`config.mk`:
```
export PLATFORM = ihp-sg13g2
export DESIGN_NAME = frame_queue_ctrl
export DESIGN_NICKNAME = d
export VERILOG_FILES = /design/src/rtl/frame_queue_ctrl.sv
export SDC_FILE = /design/constraint.sdc
export NUM_CORES = 1
export LEC_CHECK = 0
export BUFFER_PORTS_ARGS = -buffer_cell sg13g2_buf_4
export CAP_MARGIN = 20
export CORE_ASPECT_RATIO = 1.1
export CORE_MARGIN = 22
export CORE_UTILIZATION = 25
export CTS_CLUSTER_SIZE = 6
export DETAILED_ROUTE_END_ITERATION = 10
export GPL_ROUTABILITY_DRIVEN = 0
export PLACE_DENSITY = 0.44
export SYNTH_ARGS = -nofsm -noshare
export SYNTH_HDL_FRONTEND = slang
export SYNTH_SLANG_ARGS = --single-unit
```
`constraint.sdc`:
```
create_clock -name ser_clk -period 3.9 [get_ports ser_clk]
set_input_delay 0.39 -clock ser_clk [delete_from_list [all_inputs] [get_ports ser_clk]]
set_output_delay 0.39 -clock ser_clk [all_outputs]
set_load 0.005 [all_outputs]
```
`src/rtl/frame_queue_ctrl.sv`:
```
// Frame-aware circular byte queue.
// Payload bytes are written speculatively; they become visible to the reader
// only when the last byte of the frame lands, which moves commit_ptr.
// Bad or aborted frames roll wr_ptr back to commit_ptr and bump drop_cnt.
module frame_queue_ctrl #(
  parameter int unsigned DEPTH   = 16,
  parameter int unsigned AW      = 4,
  parameter int unsigned MAX_LEN = 15
) (
  input  logic          ser_clk,
  input  logic          reset,
  input  logic [7:0]    byte_in,
  input  logic          byte_stb,
  input  logic          sync_det,
  input  logic          rd_req,
  output logic [7:0]    rd_data,
  output logic          rd_valid,
  output logic          empty,
  output logic          full,
  output logic [AW:0]   level,
  output logic          frame_done,
  output logic [7:0]    drop_cnt,
  output logic          busy
);

  typedef enum logic [1:0] {StHunt, StLen, StPayload, StDrop} state_e;

  localparam logic [AW:0] PtrOne = (AW+1)'(1);

  state_e      state_q, state_d;
  logic [AW:0] wr_ptr_q, wr_ptr_d;
  logic [AW:0] commit_ptr_q, commit_ptr_d;
  logic [AW:0] rd_ptr_q, rd_ptr_d;
  logic [7:0]  cnt_q, cnt_d;
  logic [7:0]  drop_cnt_q, drop_cnt_d;
  logic        frame_done_q, frame_done_d;
  logic        rd_valid_q;
  logic [7:0]  rd_data_q;
  logic [7:0]  mem [DEPTH];

  logic [AW:0] level_w;
  logic [7:0]  free_w;
  logic        empty_w;
  logic        rd_en;
  logic        wr_en;
  logic        drop_inc;

  // Committed occupancy and status; uncommitted bytes never count.
  always_comb begin
    level_w = commit_ptr_q - rd_ptr_q;
    free_w  = 8'(DEPTH) - 8'(level_w);
    empty_w = (commit_ptr_q == rd_ptr_q);
    rd_en   = rd_req && !empty_w;
  end

  assign level      = level_w;
  assign empty      = empty_w;
  assign full       = (commit_ptr_q[AW] != rd_ptr_q[AW]) &&
                      (commit_ptr_q[AW-1:0] == rd_ptr_q[AW-1:0]);
  assign busy       = (state_q != StHunt);
  assign rd_data    = rd_data_q;
  assign rd_valid   = rd_valid_q;
  assign frame_done = frame_done_q;
  assign drop_cnt   = drop_cnt_q;

  // Frame parser: next state, write pointer, commit and drop accounting.
  always_comb begin
    state_d      = state_q;
    wr_ptr_d     = wr_ptr_q;
    commit_ptr_d = commit_ptr_q;
    cnt_d        = cnt_q;
    drop_inc     = 1'b0;
    wr_en        = 1'b0;
    frame_done_d = 1'b0;
    case (state_q)
      StHunt: begin
        if (byte_stb && sync_det) state_d = StLen;
      end
      StLen: begin
        // A repeated sync simply re-arms the length capture.
        if (byte_stb && !sync_det) begin
          if (byte_in == 8'd0 || byte_in > 8'(MAX_LEN)) begin
            drop_inc = 1'b1;
            state_d  = StHunt;
          end else if (byte_in > free_w) begin
            drop_inc = 1'b1;
            cnt_d    = byte_in;
            state_d  = StDrop;
          end else begin
            cnt_d    = byte_in;
            state_d  = StPayload;
          end
        end
      end
      StPayload: begin
        if (byte_stb) begin
          if (sync_det) begin
            wr_ptr_d = commit_ptr_q;
            drop_inc = 1'b1;
            state_d  = StLen;
          end else begin
            wr_en    = 1'b1;
            wr_ptr_d = wr_ptr_q + PtrOne;
            cnt_d    = cnt_q - 8'd1;
            if (cnt_q == 8'd1) begin
              commit_ptr_d = wr_ptr_q + PtrOne;
              frame_done_d = 1'b1;
              state_d      = StHunt;
            end
          end
        end
      end
      StDrop: begin
        if (byte_stb) begin
          if (sync_det) begin
            state_d = StLen;
          end else begin
            cnt_d = cnt_q - 8'd1;
            if (cnt_q == 8'd1) state_d = StHunt;
          end
        end
      end
      default: state_d = StHunt;
    endcase
  end

  // Read pointer advance and saturating drop counter.
  always_comb begin
    rd_ptr_d   = rd_en ? rd_ptr_q + PtrOne : rd_ptr_q;
    drop_cnt_d = (drop_inc && drop_cnt_q != 8'hFF) ? drop_cnt_q + 8'd1 : drop_cnt_q;
  end

  // State and pointer registers.
  always_ff @(posedge ser_clk) begin
    if (reset) begin
      state_q      <= StHunt;
      wr_ptr_q     <= '0;
      commit_ptr_q <= '0;
      rd_ptr_q     <= '0;
      cnt_q        <= '0;
      drop_cnt_q   <= '0;
      frame_done_q <= 1'b0;
      rd_valid_q   <= 1'b0;
      rd_data_q    <= '0;
    end else begin
      state_q      <= state_d;
      wr_ptr_q     <= wr_ptr_d;
      commit_ptr_q <= commit_ptr_d;
      rd_ptr_q     <= rd_ptr_d;
      cnt_q        <= cnt_d;
      drop_cnt_q   <= drop_cnt_d;
      frame_done_q <= frame_done_d;
      rd_valid_q   <= rd_en;
      if (rd_en) rd_data_q <= mem[rd_ptr_q[AW-1:0]];
    end
  end

  // Queue storage; contents are invalidated by pointer reset, not cleared.
  always_ff @(posedge ser_clk) begin
    if (wr_en) mem[wr_ptr_q[AW-1:0]] <= byte_in;
  end

endmodule

```
* After elaboration in Yosys (flattened, before gate mapping) *
Memory sizes are Yosys's and may differ from the RTL's. A register that Yosys moved wholly into a read port is not among the register bits.
Index checks and enable logic that the tools add are counted.

cells by class
  add/subtract/negate cells = 6
  $mul = 0
  div/mod/pow operators = 0
  $lt $le $gt $ge = 2
  eq/ne operators = 14
  shift operators = 0
  multiplexer cells = 26
  bitwise operators = 3
  reductions and logical operators = 18

operators with widths
  kind                   number
  $mux W8                4
  $pmux W8 S2            1
  $mux W1                12
  $mux W2                6
  $add A5 B1 Y5 const B  2
  $add A8 B1 Y8 const B  1
  $eq A8 B1 Y1 const B   1
  $gt A8 B4 Y1 const B   1
  $gt A8 B8 Y1           1
  $logic_not A8 Y1       1
  $ne A2 B2 Y1 const B   4
  $ne A8 B8 Y1 const B   1
  $reduce_and A4 Y1      2
  $sub A8 B1 Y8 const B  1
  $pmux W2 S3            1
  $sub A5 B5 Y6 const A  1
  $eq A5 B5 Y1           1
  $logic_and A1 B1 Y1    5
  $mux W5                1
  $reduce_and A5 Y1      1
  $sub A5 B5 Y5          1
  $eq A2 B2 Y1 const B   2
  $eq A4 B4 Y1           1
  $reduce_bool A2 Y1     2
  other kinds (12)       15

word-level totals
  register bits = 35
  bits in latches = 0
  RAM bits = 128
  ROM bits = 0
  input bits = 13
  output and inout bits = 26
  logic and storage cells = 78
  memories = 1

memories
  name  words  width  read ports  clocked after memory_dff  wr ports  line  source
  mem   16     8      1           1                         1         39    logic [7:0] mem [DEPTH];

* Logic depth before layout (Yosys ltp) *
Gate-level depths: netlist (run 1).

  depth in word-level cells = 8
  gate-level depth with buffers = 11
  depth with buffers taken out = 8

* Least setup slack after synthesis (run 1) *
OpenSTA, ideal clock, no wires.

  path kind = input-to-reg
  from = input byte_in[4]
  to = register cnt_q[0]
  library setup time = 138 ps
  arrival = 1460 ps
  required time = 3762 ps
  slack = 2302 ps
  stages = 8
  buffers on the path = 2
  cell sequence = buf_2 -> nor4_1 -> nor2b_1 -> a21oi_1 -> nor2_1 -> buf_2 -> o21ai_1 -> a221oi_1

on the way
  cells in the longest elaborated chain, start to end = 4
  elaborated cells between the ends (all ways) = 5
  those cells by class = 1 x order compare; 1 x eq/ne; 3 x reduce/logical

RTL lines
  item                                              line  source
  from (decl)                                       12    input logic [7:0] byte_in,
  $gt A8 B4 Y1 or $logic_not A8 Y1 (tied branches)  82    if (byte_in == 8'd0 || byte_in > 8'(MAX_LEN)) begin
  $logic_or A1 B1 Y1 *                              82
  $ne A2 B2 Y1 (no line) *                          n/a
  $reduce_and A5 Y1 (no line) *                     n/a
  to (signal assigned)                              150   cnt_q <= cnt_d;
  to (decl)                                         34    logic [7:0] cnt_q, cnt_d;

Mark *: on every way between the ends. The rest lies on a longest branch, timed or not.
A chain may end at the register's enable or synchronous reset.

* Final worst setup path (run 1) *
  from = register rd_ptr_q[1]
  to = output empty

on the way
  cells in the longest elaborated chain, start to end = 1

RTL lines
  item                    line  source
  from (decl)             33    logic [AW:0] rd_ptr_q, rd_ptr_d;
  from (signal assigned)  149   rd_ptr_q <= rd_ptr_d;
  $eq A5 B5 Y1            52    empty_w = (commit_ptr_q == rd_ptr_q);
  to (decl)               18    output logic empty,

Every way passes these cells.

==> key figures, run 1 <==
Synth
  – Xor/xnor cell area share of the yosys netlist: 0.0121
  – YS warnings: 1
  – Syn_area_per_cell: approximately 22 um^2
  – Largest family of logic cells by synthesized area: multiplexers
  – Post-synth top area share: 0.536
  – Cell with the most instances after synthesis: dfrbpq_1
  – Top FF cell, synth: dfrbpq_1
  – Post-synthesis sequential area ratio: 0.536
  – Post-synthesis compound-gate area fraction: 0.0552
  – Top cells by count, synth: dfrbpq_1, mux2_1, buf_1
  – Synthesized cell area: 15,600 um^2
  – Synth area leaders: dfrbpq_1, mux2_1, mux4_1
  – #FFs+latches synth: 171
  – Post-synthesis cell count: 717
  – Yosys cell types: 31
  – Mux cell area share after synthesis: 0.250
  – Cell type with the highest aggregate area in the netlist: dfrbpq_1
  – Simple-gate share of the synthesized area: 0.106

Global routing
  – Total track usage: 0.0498
  – Vias in the first global route: 6,190
  – Pin count of the biggest net entering global routing: 17
  – Total gr overflow: 0
  – Antenna violations before repair: 0
  – First-pass GRT wire length: between 40,000 and 50,000 um

Cells and area
  – Share of layout cells above drive strength 1: 0.0929
  – Cell Count, Final, Fillers Out: around 970
  – Nets: 973
  – Layout area overhead: 20.3%
  – Antenna cell count: 0
  – Fillers: roughly 4,100

Critical path
  – Worst EP arrival: a little under 2 ns
  – Critical Path Sink Type: primary output
  – CP Class: register to primary output
  – Crit-path max FO: 8
  – CP Data Required Time: 3.51 ns
  – CP Launch Type: register
  – R2R Setup Slk: 1.72 ns

Placed design
  – Post-Place Cells: 909
  – IO buf count: 38
  – Hpwl dp: 24,100 um

Routing
  – DRT antenna net count: 0
  – Via/cell ratio: just under 6
  – First-pass DRT Iterations: 4
  – DRC: 0
  – Routed wire per std cell: approximately 33 um
  – WL final: about 32,000 um
  – Initial drt markers: ~240
  – Via count: 5,782

Floorplan
  – Ports: 39
  – Initial Util: 0.252
  – Die Area: 86,500 um^2
  – DIE WIDTH: 282 um
  – Tap cell count: 0
  – Core area: 62,100 um^2
  – Die H: 306 um
  – FP Rows: 69

Timing
  – Relative slew margins: 0.689
  – Final Setup Violations: 0
  – Final setup TNS: 0 ns
  – Clk_skew: 0.00482 ns
  – Worst-Margin Slew: 0.780 ns
  – Max-fanout violation count: 1
  – Unrepaired setup endpoints after global routing: no
  – Min cycle time layout: between 2 and 2.5 ns
  – Final hold vios: 0
  – Pins over their slew limit: 0
  – FMAX: ~0.43 GHz
  – Tcrit/Tclk final: 0.599

Clock network
  – Post-CTS Setup Inserts: 0
  – Clock Latency Late Sink: 0.38 ns
  – CTS Hold Bufs: 0
  – TritonCTS clock tree: done
  – CTS root buffer: buf_8
  – Clock buffer depth: 3
  – TritonCTS buffer count: 49
  – Reg clk slew, reported paths: 0.03 ns
  – H-Tree Depth: 5
  – CTS sink count: 171
  – CTS resizes: 0

Outcome
  – Outcome: complete, but fails checks
  – Failing checks: fanout limit

Run
  – Max_cap viols: 0

Power
  – Design Power: 5.09 mW
  – Static leakage: 2800 nW
  – Max VDD drop: 0.00396 V
  – Pwr per Cell Area: 271 nW/um^2

Hold path
  – Worst Hold Class: input pin to register
## layout by cell type, fill, tap and decap left out, types with 10 or more instances in the layout
master | Yosys | layout
buf_1 | 46 | 52
inv_1 | 17 | 28
nand2_1 | 44 | 44
buf_8 | 1 | 33
a22oi_1 | 10 | 10
a21oi_1 | 30 | 30
and2_1 | 18 | 18
nor3_1 | 15 | 15
nor2b_1 | 23 | 23
tiehi | 1 | 171
mux2_1 | 131 | 131
mux4_1 | 40 | 40
buf_16 | 0 | 16
buf_4 | 0 | 38
o21ai_1 | 31 | 31
dfrbpq_1 | 171 | 171
nor2_1 | 44 | 44
## state kept, by name, summed over array words and instances (netlist names)
name,count
mem,128
cnt_q,8
drop_cnt,8
rd_data,8
commit_ptr_q,5
rd_ptr_q,5
wr_ptr_q,5
state_q,2
frame_done,1
rd_valid,1
## worst max-delay path: stages, from the launching register on
cell and delay, ns:
dfrbpq_1 0.24, buf_1 0.27, nor2b_1 0.18, a221oi_1 0.09, o21ai_1 0.14, a21o_1 0.17, nand3_1 0.28, inv_1 0.09
buf_4 0.11
## layer usage
| layer | GRT usage | wire length, um | vias up |
|---|---|---|---|
| Metal3 | 0.0843 | 15100 | 32 |
| Metal2 | 0.118 | 16900 | 2695 |
| Metal5 | 0 | 0 | - |
| Metal1 | - | - | 3055 |
| Metal4 | 0.000349 | 291 | 0 |
## cell type report
type | instances | area [um^2] | share of cell area
multi-input combinational | 460 | 6600 | 0.351
clock inverter | 11 | 59.9 | 0.00318
clock buffer | 49 | 1500 | 0.0800
timing repair buffer | 90 | 929 | 0.0494
inverter | 17 | 92.5 | 0.00492
sequential | 171 | 8380 | 0.445
tie | 171 | 1240 | 0.0660
## report_power, final
group | total [mW] | internal, mW | switching (mW)
combinational | 0.760 | 0.456 | 0.304
clock | 1.83 | 1.23 | 0.605
sequential | 2.50 | 2.47 | 0.0281
## worst paths after layout
path	cells past startpoint	to	start
setup / recovery	8	empty	rd_ptr_q[1]
hold / removal	2	commit_ptr_q[2]	reset
setup reg to reg	5	mem[13][7]	state_q[1]
hold reg to reg	2	mem[8][7]	mem[8][7]
## metrics by stage
step / setup slack (ns) / instance area (um^2) / utilization / hold WS, ns
after floorplan: 2.30 / 16900 / - / 0.262
after detailed placement: 1.70 / 17200 / 0.278 / 0.281
final: 1.56 / 18800 / 0.303 / 0.174
after CTS: 1.53 / 18800 / 0.303 / 0.143
after global placement: 1.71 / 17200 / 0.278 / 0.276
after global routing: 1.38 / 18800 / 0.303 / 0.138
## cells by family (layout without fill, tap and decap cells)
logic type             Yosys count  after routing
AND/OR/NAND/NOR                190            190
other                            1            171
flip-flops                     171            171
AO/OA/AOI/OAI                   86             86
XOR/XNOR                        13             13
multiplexers                   171            171
buffers and inverters           85            167
Power figures use the tool's default switching activity.
==> run 2, diff against run 1 <==
--- a/config.mk
+++ b/config.mk
@@ -13,7 +13,7 @@
 export CTS_CLUSTER_SIZE = 6
 export DETAILED_ROUTE_END_ITERATION = 10
 export GPL_ROUTABILITY_DRIVEN = 0
-export PLACE_DENSITY = 0.44
+export PLACE_DENSITY = 0.45
 export SYNTH_ARGS = -nofsm -noshare
 export SYNTH_HDL_FRONTEND = slang
 export SYNTH_SLANG_ARGS = --single-unit
==> constraint.sdc (replaced) <==
create_clock -name ser_clk -period 1.9 [get_ports ser_clk]
set_input_delay 0.19 -clock ser_clk [delete_from_list [all_inputs] [get_ports ser_clk]]
set_output_delay 0.19 -clock ser_clk [all_outputs]
set_load 0.005 [all_outputs]
==> run 2 against run 1 <==
- power is 110% higher
- highest routed layer unchanged
- utilization grew 0.41 points
- design area rose by 1.4%
- combinational power grew 110%
- the flow still finishes with violations (fanout limit)
==> key figures, run 2 (synthesized netlist as in run 1, its figures left out) <==
Critical path
  – Worst EP arrival: 1.57 ns (was 1.95 ns)
  – CP Cell Sequence: nor2b_2 > a221oi_1 > o21ai_1 > a21o_1 > nand3_1 > buf_1 > inv_1 > buf_4 (was buf_1 > nor2b_1 > a221oi_1 > o21ai_1 > a21o_1 > nand3_1 > inv_1 > buf_4)
  – CP Launch Type: register (unchanged)
  – Slowest-stage cell, CP: dfrbpq_1 (was nand3_1)
  – Crit-path max FO: 5 (was 8)
  – CP Launch Point: rd_ptr_q[0] (was rd_ptr_q[1])
  – Slowest stage delay, CP: 0.21 ns (was 0.28 ns)
  – CP Data Required Time: 1.71 ns (was 3.51 ns)
  – Critical Path Sink Type: primary output (unchanged)
  – Worst R2R Start: rd_ptr_q[0] (was state_q[1])
  – CP Class: register to primary output (unchanged)

Hold path
  – Hold path start: byte_stb (was reset)
  – Worst Hold Class: input pin to register (unchanged)

Cells and area
  – Commonest non-fill, non-tap cell in the layout: tiehi
  – Most frequent cells in the layout: tiehi, dfrbpq_1, mux2_1, buf_1, nand2_1 (was dfrbpq_1, tiehi, mux2_1, buf_1)
  – Antenna cell count: 0 (unchanged)
  – Cell Count, Final, Fillers Out: 995 (was 969)
  – Fillers: 4,055 (unchanged)
  – Nets: 999 (was 973)
  – Share of layout cells above drive strength 1: 0.116 (was 0.0929)
  – Largest register FFs: 128 (unchanged)
  – Layout area overhead: 22.0% (was 20.3%)

Clock network
  – Reg clk slew, reported paths: 0.03 ns (about the same)
  – TritonCTS clock tree: done (unchanged)
  – TritonCTS buffer count: 49 (unchanged)
  – CTS sink count: 171 (unchanged)
  – CTS root buffer: buf_8 (unchanged)
  – Clock buffer depth: 3 (unchanged)
  – Clock Latency Late Sink: 0.38 ns (about the same)
  – H-Tree Depth: 5 (unchanged)

Routing
  – WL Metal2: 16,500 um (was 16,900 um)
  – First-pass DRT Iterations: 4 (unchanged)
  – Wire length on Metal3: 14,500 um (was 15,100 um)
  – Via count: 5,791 (was 5,782)
  – Detail Route Metal4 WL: 276 um (was 291 um)
  – Via/cell ratio: 5.82 (was 5.97)
  – DRT antenna net count: 0 (unchanged)
  – Initial drt markers: 202 (was 235)
  – WL final: 31,300 um (was 32,300 um)
  – Routed wire per std cell: 31.4 um (was 33.4 um)
  – DRC: 0 (unchanged)

Floorplan
  – Die H: 306 um (unchanged)
  – Core area: 62,100 um^2 (unchanged)
  – DIE WIDTH: 282 um (unchanged)
  – Die Area: 86,500 um^2 (unchanged)
  – FP Rows: 69 (unchanged)
  – Tap cell count: 0 (unchanged)
  – Ports: 39 (unchanged)
  – Initial Util: 0.252 (unchanged)

Run
  – Max_cap viols: 0 (unchanged)

Power
  – Static leakage: 2790 nW (was 2800 nW)
  – Max VDD drop: 0.0160 V (was 0.00396 V)
  – Pwr per Cell Area: 550 nW/um^2 (was 271 nW/um^2)

Global routing
  – First-pass GRT wire length: 46,800 um (was 47,600 um)
  – Antenna violations before repair: 0 (unchanged)
  – Vias in the first global route: 6,277 (was 6,190)
  – Total track usage: 0.0487 (was 0.0498)
  – Total gr overflow: 0 (unchanged)
  – Pin count of the biggest net entering global routing: 17 (unchanged)

Timing
  – Tcrit/Tclk final: 0.926
  – Final Setup Violations: 0 (unchanged)
  – Max-fanout violation count: 1 (unchanged)
  – Unrepaired setup endpoints after global routing: yes (was no)
  – Min cycle time layout: 1.76 ns
  – Final setup TNS: 0 ns (unchanged)
  – Worst-Margin Slew: 0.359 ns (was 0.780 ns)
  – Pins over their slew limit: 0 (unchanged)
  – Relative slew margins: 0.857 (was 0.689)
  – FMAX: 0.568 GHz
  – Clk_skew: 0.00801 ns (was 0.00482 ns)
  – Final hold vios: 0 (unchanged)

Outcome
  – Outcome: complete, but fails checks (unchanged)
  – Failing checks: fanout limit (unchanged)

Placed design
  – Post-Place Cells: 931 (was 909)
  – Hpwl dp: 23,100 um (was 24,100 um)
  – IO buf count: 38 (unchanged)
## run 2: path summary, 6_finish.rpt
kind | end | slack (ns) | cells after the start
min reg2reg | mem[0][2] | 0.29 | 2
min | state_q[1] | 0.04 | 3
max | empty | 0.14 | 8
max reg2reg | rd_data[0] | 0.16 | 7
## run 2: power breakdown
part	total (mW)	switching [mW]	internal (mW)
registers	5.12	0.0546	5.07
logic	1.61	0.650	0.964
clock network	3.74	1.23	2.52
total	10.5	1.93	8.55
## run 2: repair_timing
action                                  CTS  global route
pin swaps                                 0             3
endpoints found under the setup margin    3            10
setup buffers                             1             3
gates resized for setup                   1             5
hold buffers                              0             0
## run 2: worst max-delay path: cells and delay by family, from the launching register on
kind | cells | cell delay, ns
AO/OA/AOI/OAI | 3 | 0.43
AND/OR/NAND/NOR | 2 | 0.33
buffers and inverters | 3 | 0.22
flip-flops | 1 | 0.21
## run 2: cell type report
cell class,count,area [um^2],area share
Clock buffer,49,1500,0.0789
Clock inverter,11,59.9,0.00314
Inverter,17,92.5,0.00485
Multi-Input combinational cell,460,6610,0.347
Sequential cell,171,8380,0.440
Tie cell,171,1240,0.0651
Timing Repair Buffer,116,1170,0.0615
## run 2: metal layers
| layer | up-vias | global-route usage | share of wire |
|---|---|---|---|
| Metal5 | - | 0 | 0 |
| Metal3 | 28 | 0.0821 | 0.46 |
| Metal1 | 3091 | - | - |
| Metal4 | 0 | 0 | 0.0088 |
| Metal2 | 2672 | 0.116 | 0.53 |
## run 2: stage by stage
step           instance area, um^2  hold WS (ns)  setup WS [ns]  total power [mW]   util
4_1_cts                      19000        0.0178         0.0781              10.5  0.306
3_5_place_dp                 17400         0.284        -0.0121              6.77  0.281
2_1_floorplan                16900         0.262          0.387              6.32      -
3_3_place_gp                 17400         0.280       0.000233              6.78  0.281
6_report                     19100        0.0425          0.140              10.5  0.307
5_1_grt                      19100        0.0267        -0.0249              10.8  0.307
==> run 3, diff against run 2 <==
--- a/config.mk
+++ b/config.mk
@@ -5,6 +5,7 @@
 export SDC_FILE = /design/constraint.sdc
 export NUM_CORES = 1
 export LEC_CHECK = 0
+export ABC_AREA = 1
 export BUFFER_PORTS_ARGS = -buffer_cell sg13g2_buf_4
 export CAP_MARGIN = 20
 export CORE_ASPECT_RATIO = 1.1
@@ -17,3 +18,4 @@
 export SYNTH_ARGS = -nofsm -noshare
 export SYNTH_HDL_FRONTEND = slang
 export SYNTH_SLANG_ARGS = --single-unit
+export TNS_END_PERCENT = 20
==> constraint.sdc (replaced) <==
create_clock -name ser_clk -period 1.9 [get_ports ser_clk]
set_input_delay 0.57 -clock ser_clk [delete_from_list [all_inputs] [get_ports ser_clk]]
set_output_delay 0.57 -clock ser_clk [all_outputs]
set_load 0.005 [all_outputs]
==> run 3 against run 2 <==
- the flow finishes with violations (fanout limit, setup timing)
- clock skew fell by 0.0019 ns
- design area rose by 3.0%
- global-route usage rose by 0.72 points
- power fell by 4.0%
- critical path type unchanged
- largest cell class unchanged
==> key figures, run 3 <==
Hold path
  – Hold Crit Depth: 2 (was 3)
  – Min-Delay Endpoint: mem[5][7] (was state_q[1])
  – Worst Hold Class: register to register (was input pin to register)
  – Hold path start: mem[5][7] (was byte_stb)

Synth
  – YS warnings: 1 (unchanged)
  – Post-synthesis cell count: 1,002 (was 717)
  – Synthesized cell area: 15,600 um^2 (about the same)
  – #FFs+latches synth: 171 (unchanged)
  – Synth area leaders: dfrbpq_1, o21ai_1, nand2_1 (was dfrbpq_1, mux2_1, mux4_1)
  – Cell type with the highest aggregate area in the netlist: dfrbpq_1 (unchanged)
  – Top FF cell, synth: dfrbpq_1 (unchanged)
  – Post-synth top area share: 0.536 (about the same)
  – Cell with the most instances after synthesis: nand2_1 (was dfrbpq_1)
  – Post-synthesis sequential area ratio: 0.536 (about the same)
  – Syn_area_per_cell: 15.6 um^2 (was 21.8 um^2)
  – Yosys cell types: 32 (was 31)
  – Top cells by count, synth: nand2_1, dfrbpq_1, o21ai_1 (was dfrbpq_1, mux2_1, buf_1)

Clock network
  – CTS root buffer: buf_8 (unchanged)
  – H-Tree Depth: 5 (unchanged)
  – CTS Hold Bufs: 0 (unchanged)
  – Clock buffer depth: 3 (unchanged)
  – TritonCTS clock tree: done (unchanged)
  – CTS sink count: 171 (unchanged)
  – Reg clk slew, reported paths: 0.03 ns (about the same)
  – Clock Latency Late Sink: 0.37 ns (was 0.38 ns)
  – TritonCTS buffer count: 49 (unchanged)

Cells and area
  – Register area: 8390 um^2 (was 8380 um^2)
  – Largest register FFs: 128 (unchanged)
  – Post-layout util: 0.316 (was 0.307)
  – Commonest non-fill, non-tap cell in the layout: nand2_1 (was tiehi)
  – Most frequent cells in the layout: nand2_1, tiehi, o21ai_1, dfrbpq_1, buf_1 (was tiehi, dfrbpq_1, mux2_1, buf_1, nand2_1)
  – Antenna cell count: 0 (unchanged)
  – Layout area overhead: 25.6% (was 22.0%)
  – Fillers: 4,177 (was 4,055)
  – Area of the multi-input gates: 6200 um^2 (was 6610 um^2)
  – Nets: 1,345 (was 999)
  – Cell Count, Final, Fillers Out: 1,341 (was 995)
  – Final instance area: 19,600 um^2 (was 19,100 um^2)
  – Share of layout cells above drive strength 1: 0.134 (was 0.116)

Critical path
  – CP Launch Type: register (unchanged)
  – R2R depth: 20 (was 7)
  – Crit-path max FO: 5 (unchanged)
  – CP Data Required Time: 1.33 ns (was 1.71 ns)
  – R2R Setup Slk: 0.17 ns (was 0.16 ns)
  – CP top delay family: buffers and inverters (was compound AO/OA/AOI/OAI gates)
  – CP Cell Sequence: buf_8 > nand2_2 > a21oi_2 > nand2_2 > nand3_1 > buf_4 > nand2_2 > buf_1 > buf_1 > buf_1 > inv_2 > buf_8 (was nor2b_2 > a221oi_1 > o21ai_1 > a21o_1 > nand3_1 > buf_1 > inv_1 > buf_4)
  – CP Class: register to primary output (unchanged)
  – Slowest stage delay, CP: 0.19 ns (was 0.21 ns)
  – Critical Path Sink Type: primary output (unchanged)
  – Worst EP arrival: 1.38 ns (was 1.57 ns)
  – RR Endpoint: drop_cnt[2] (was rd_data[0])
  – Slowest-stage cell, CP: dfrbpq_2 (was dfrbpq_1)
  – WP buf/inv: 7 (was 3)
  – Worst R2R Start: rd_ptr_q[0] (unchanged)

Routing
  – WL Metal2: 19,100 um (was 16,500 um)
  – Routed wire per std cell: 27.0 um (was 31.4 um)
  – DRT antenna net count: 0 (unchanged)
  – Via/cell ratio: 5.55 (was 5.82)
  – First-pass DRT Iterations: 4 (unchanged)
  – Initial drt markers: 255 (was 202)
  – Wire length on Metal3: 16,500 um (was 14,500 um)
  – Via count: 7,447 (was 5,791)
  – DRC: 0 (unchanged)
  – WL final: 36,300 um (was 31,300 um)
  – Detail Route Metal4 WL: 655 um (was 276 um)

Placed design
  – Post-place setup slack: 0.00788 ns (was -0.0121 ns)
  – Placed Area: 17,800 um^2 (was 17,400 um^2)
  – IO buf count: 38 (unchanged)
  – Post-Place Cells: 1,262 (was 931)
  – Hpwl dp: 27,900 um (was 23,100 um)

Timing
  – Hold slack: 0.285 ns (was 0.0425 ns)
  – Max-fanout violation count: 1 (unchanged)
  – Relative slew margins: 0.841 (was 0.857)
  – Pins over their slew limit: 0 (unchanged)
  – Final hold vios: 0 (unchanged)
  – Min cycle time layout: 1.95 ns (was 1.76 ns)
  – FMAX: 0.512 GHz (was 0.568 GHz)
  – Unrepaired setup endpoints after global routing: yes (unchanged)
  – Final setup TNS: -0.0956 ns (was 0 ns)
  – Worst-Margin Slew: 0.399 ns (was 0.359 ns)
  – Clk_skew: 0.00614 ns (was 0.00801 ns)
  – Final worst slack: -0.0543 ns (was 0.140 ns)
  – Tcrit/Tclk final: 1.03 (was 0.926)
  – Final Setup Violations: 3 (was 0)

Outcome
  – Outcome: complete, but fails checks (unchanged)
  – Failing checks: fanout limit, setup timing (was fanout limit)

Power
  – Design Power: 10.1 mW (was 10.5 mW)
  – Pwr per Cell Area: 512 nW/um^2 (was 550 nW/um^2)
  – Max VDD drop: 0.0115 V (was 0.0160 V)
  – Static leakage: 2740 nW (was 2790 nW)

Floorplan
  – Die H: 306 um (about the same)
  – Ports: 39 (unchanged)
  – Initial Util: 0.252 (about the same)
  – DIE WIDTH: 282 um (about the same)
  – Tap cell count: 0 (unchanged)
  – Die Area: 86,400 um^2 (was 86,500 um^2)
  – FP Rows: 69 (unchanged)
  – Core area: 62,100 um^2 (unchanged)

Run
  – Max_cap viols: 0 (unchanged)

Global routing
  – Total gr overflow: 0 (unchanged)
  – Total track usage: 0.0558 (was 0.0487)
  – First-pass GRT wire length: 54,900 um (was 46,800 um)
  – Vias in the first global route: 7,751 (was 6,277)
  – Pin count of the biggest net entering global routing: 17 (unchanged)
  – Antenna violations before repair: 0 (unchanged)
[run 3: power breakdown]
group	switching [mW]	total (mW)	internal, mW
clock network	1.21	3.73	2.51
registers	0.0699	5.21	5.14
logic	0.658	1.12	0.459
[run 3: worst min-delay path, stage by stage (launching register included)]
cell and delay, ns:
dfrbpq_1 0.17, nand2_1 0.04, o21ai_1 0.04
[run 3: how the worst max path moves through the flow]
stage           startpoint         end  depth (start not counted)  slack (ns)
6_report       rd_ptr_q[0]    level[3]                         12       -0.05
5_1_grt        rd_ptr_q[0]    level[3]                         12       -0.15
4_1_cts        rd_ptr_q[0]       empty                         11        -0.1
3_5_place_dp   rd_ptr_q[0]  rd_data[1]                         10       0.008
3_3_place_gp   rd_ptr_q[0]  rd_data[1]                         10      -0.002
2_1_floorplan     sync_det   mem[0][0]                          7        0.31
[run 3: per-layer routing]
metal | global-route usage | part of all wire | vias to the layer above
Metal5 | 0 | 0 | -
Metal4 | 0 | 0.018 | 0
Metal3 | 0.0927 | 0.46 | 67
Metal2 | 0.135 | 0.53 | 3389
Metal1 | - | - | 3991
[run 3: cells by family (layout without fill, tap and decap cells)]
| group | count (synthesis) | in the layout | share of synthesized area |
|---|---|---|---|
| buf+inv | 142 | 311 | 0.0676 |
| other cells | 1 | 171 | 0.000465 |
| flops | 171 | 171 | 0.536 |
| simple gates | 407 | 407 | 0.214 |
| mux | 6 | 6 | 0.00697 |
| compound gates | 268 | 268 | 0.168 |
| xor+xnor | 7 | 7 | 0.00651 |
[run 3: cell type report]
cell class,instances,share of cell area
Inverter,71,0.0230
Multi-Input combinational cell,688,0.316
Sequential cell,171,0.427
Timing Repair Buffer,180,0.0909
Clock buffer,49,0.0766
Tie cell,171,0.0632
Clock inverter,11,0.00305
[run 3: timing repair]
item	4_1_cts	5_1_grt
setup buffers	13	10
setup endpoints to repair	4	20
pin swaps	7	8
resized for setup	13	9
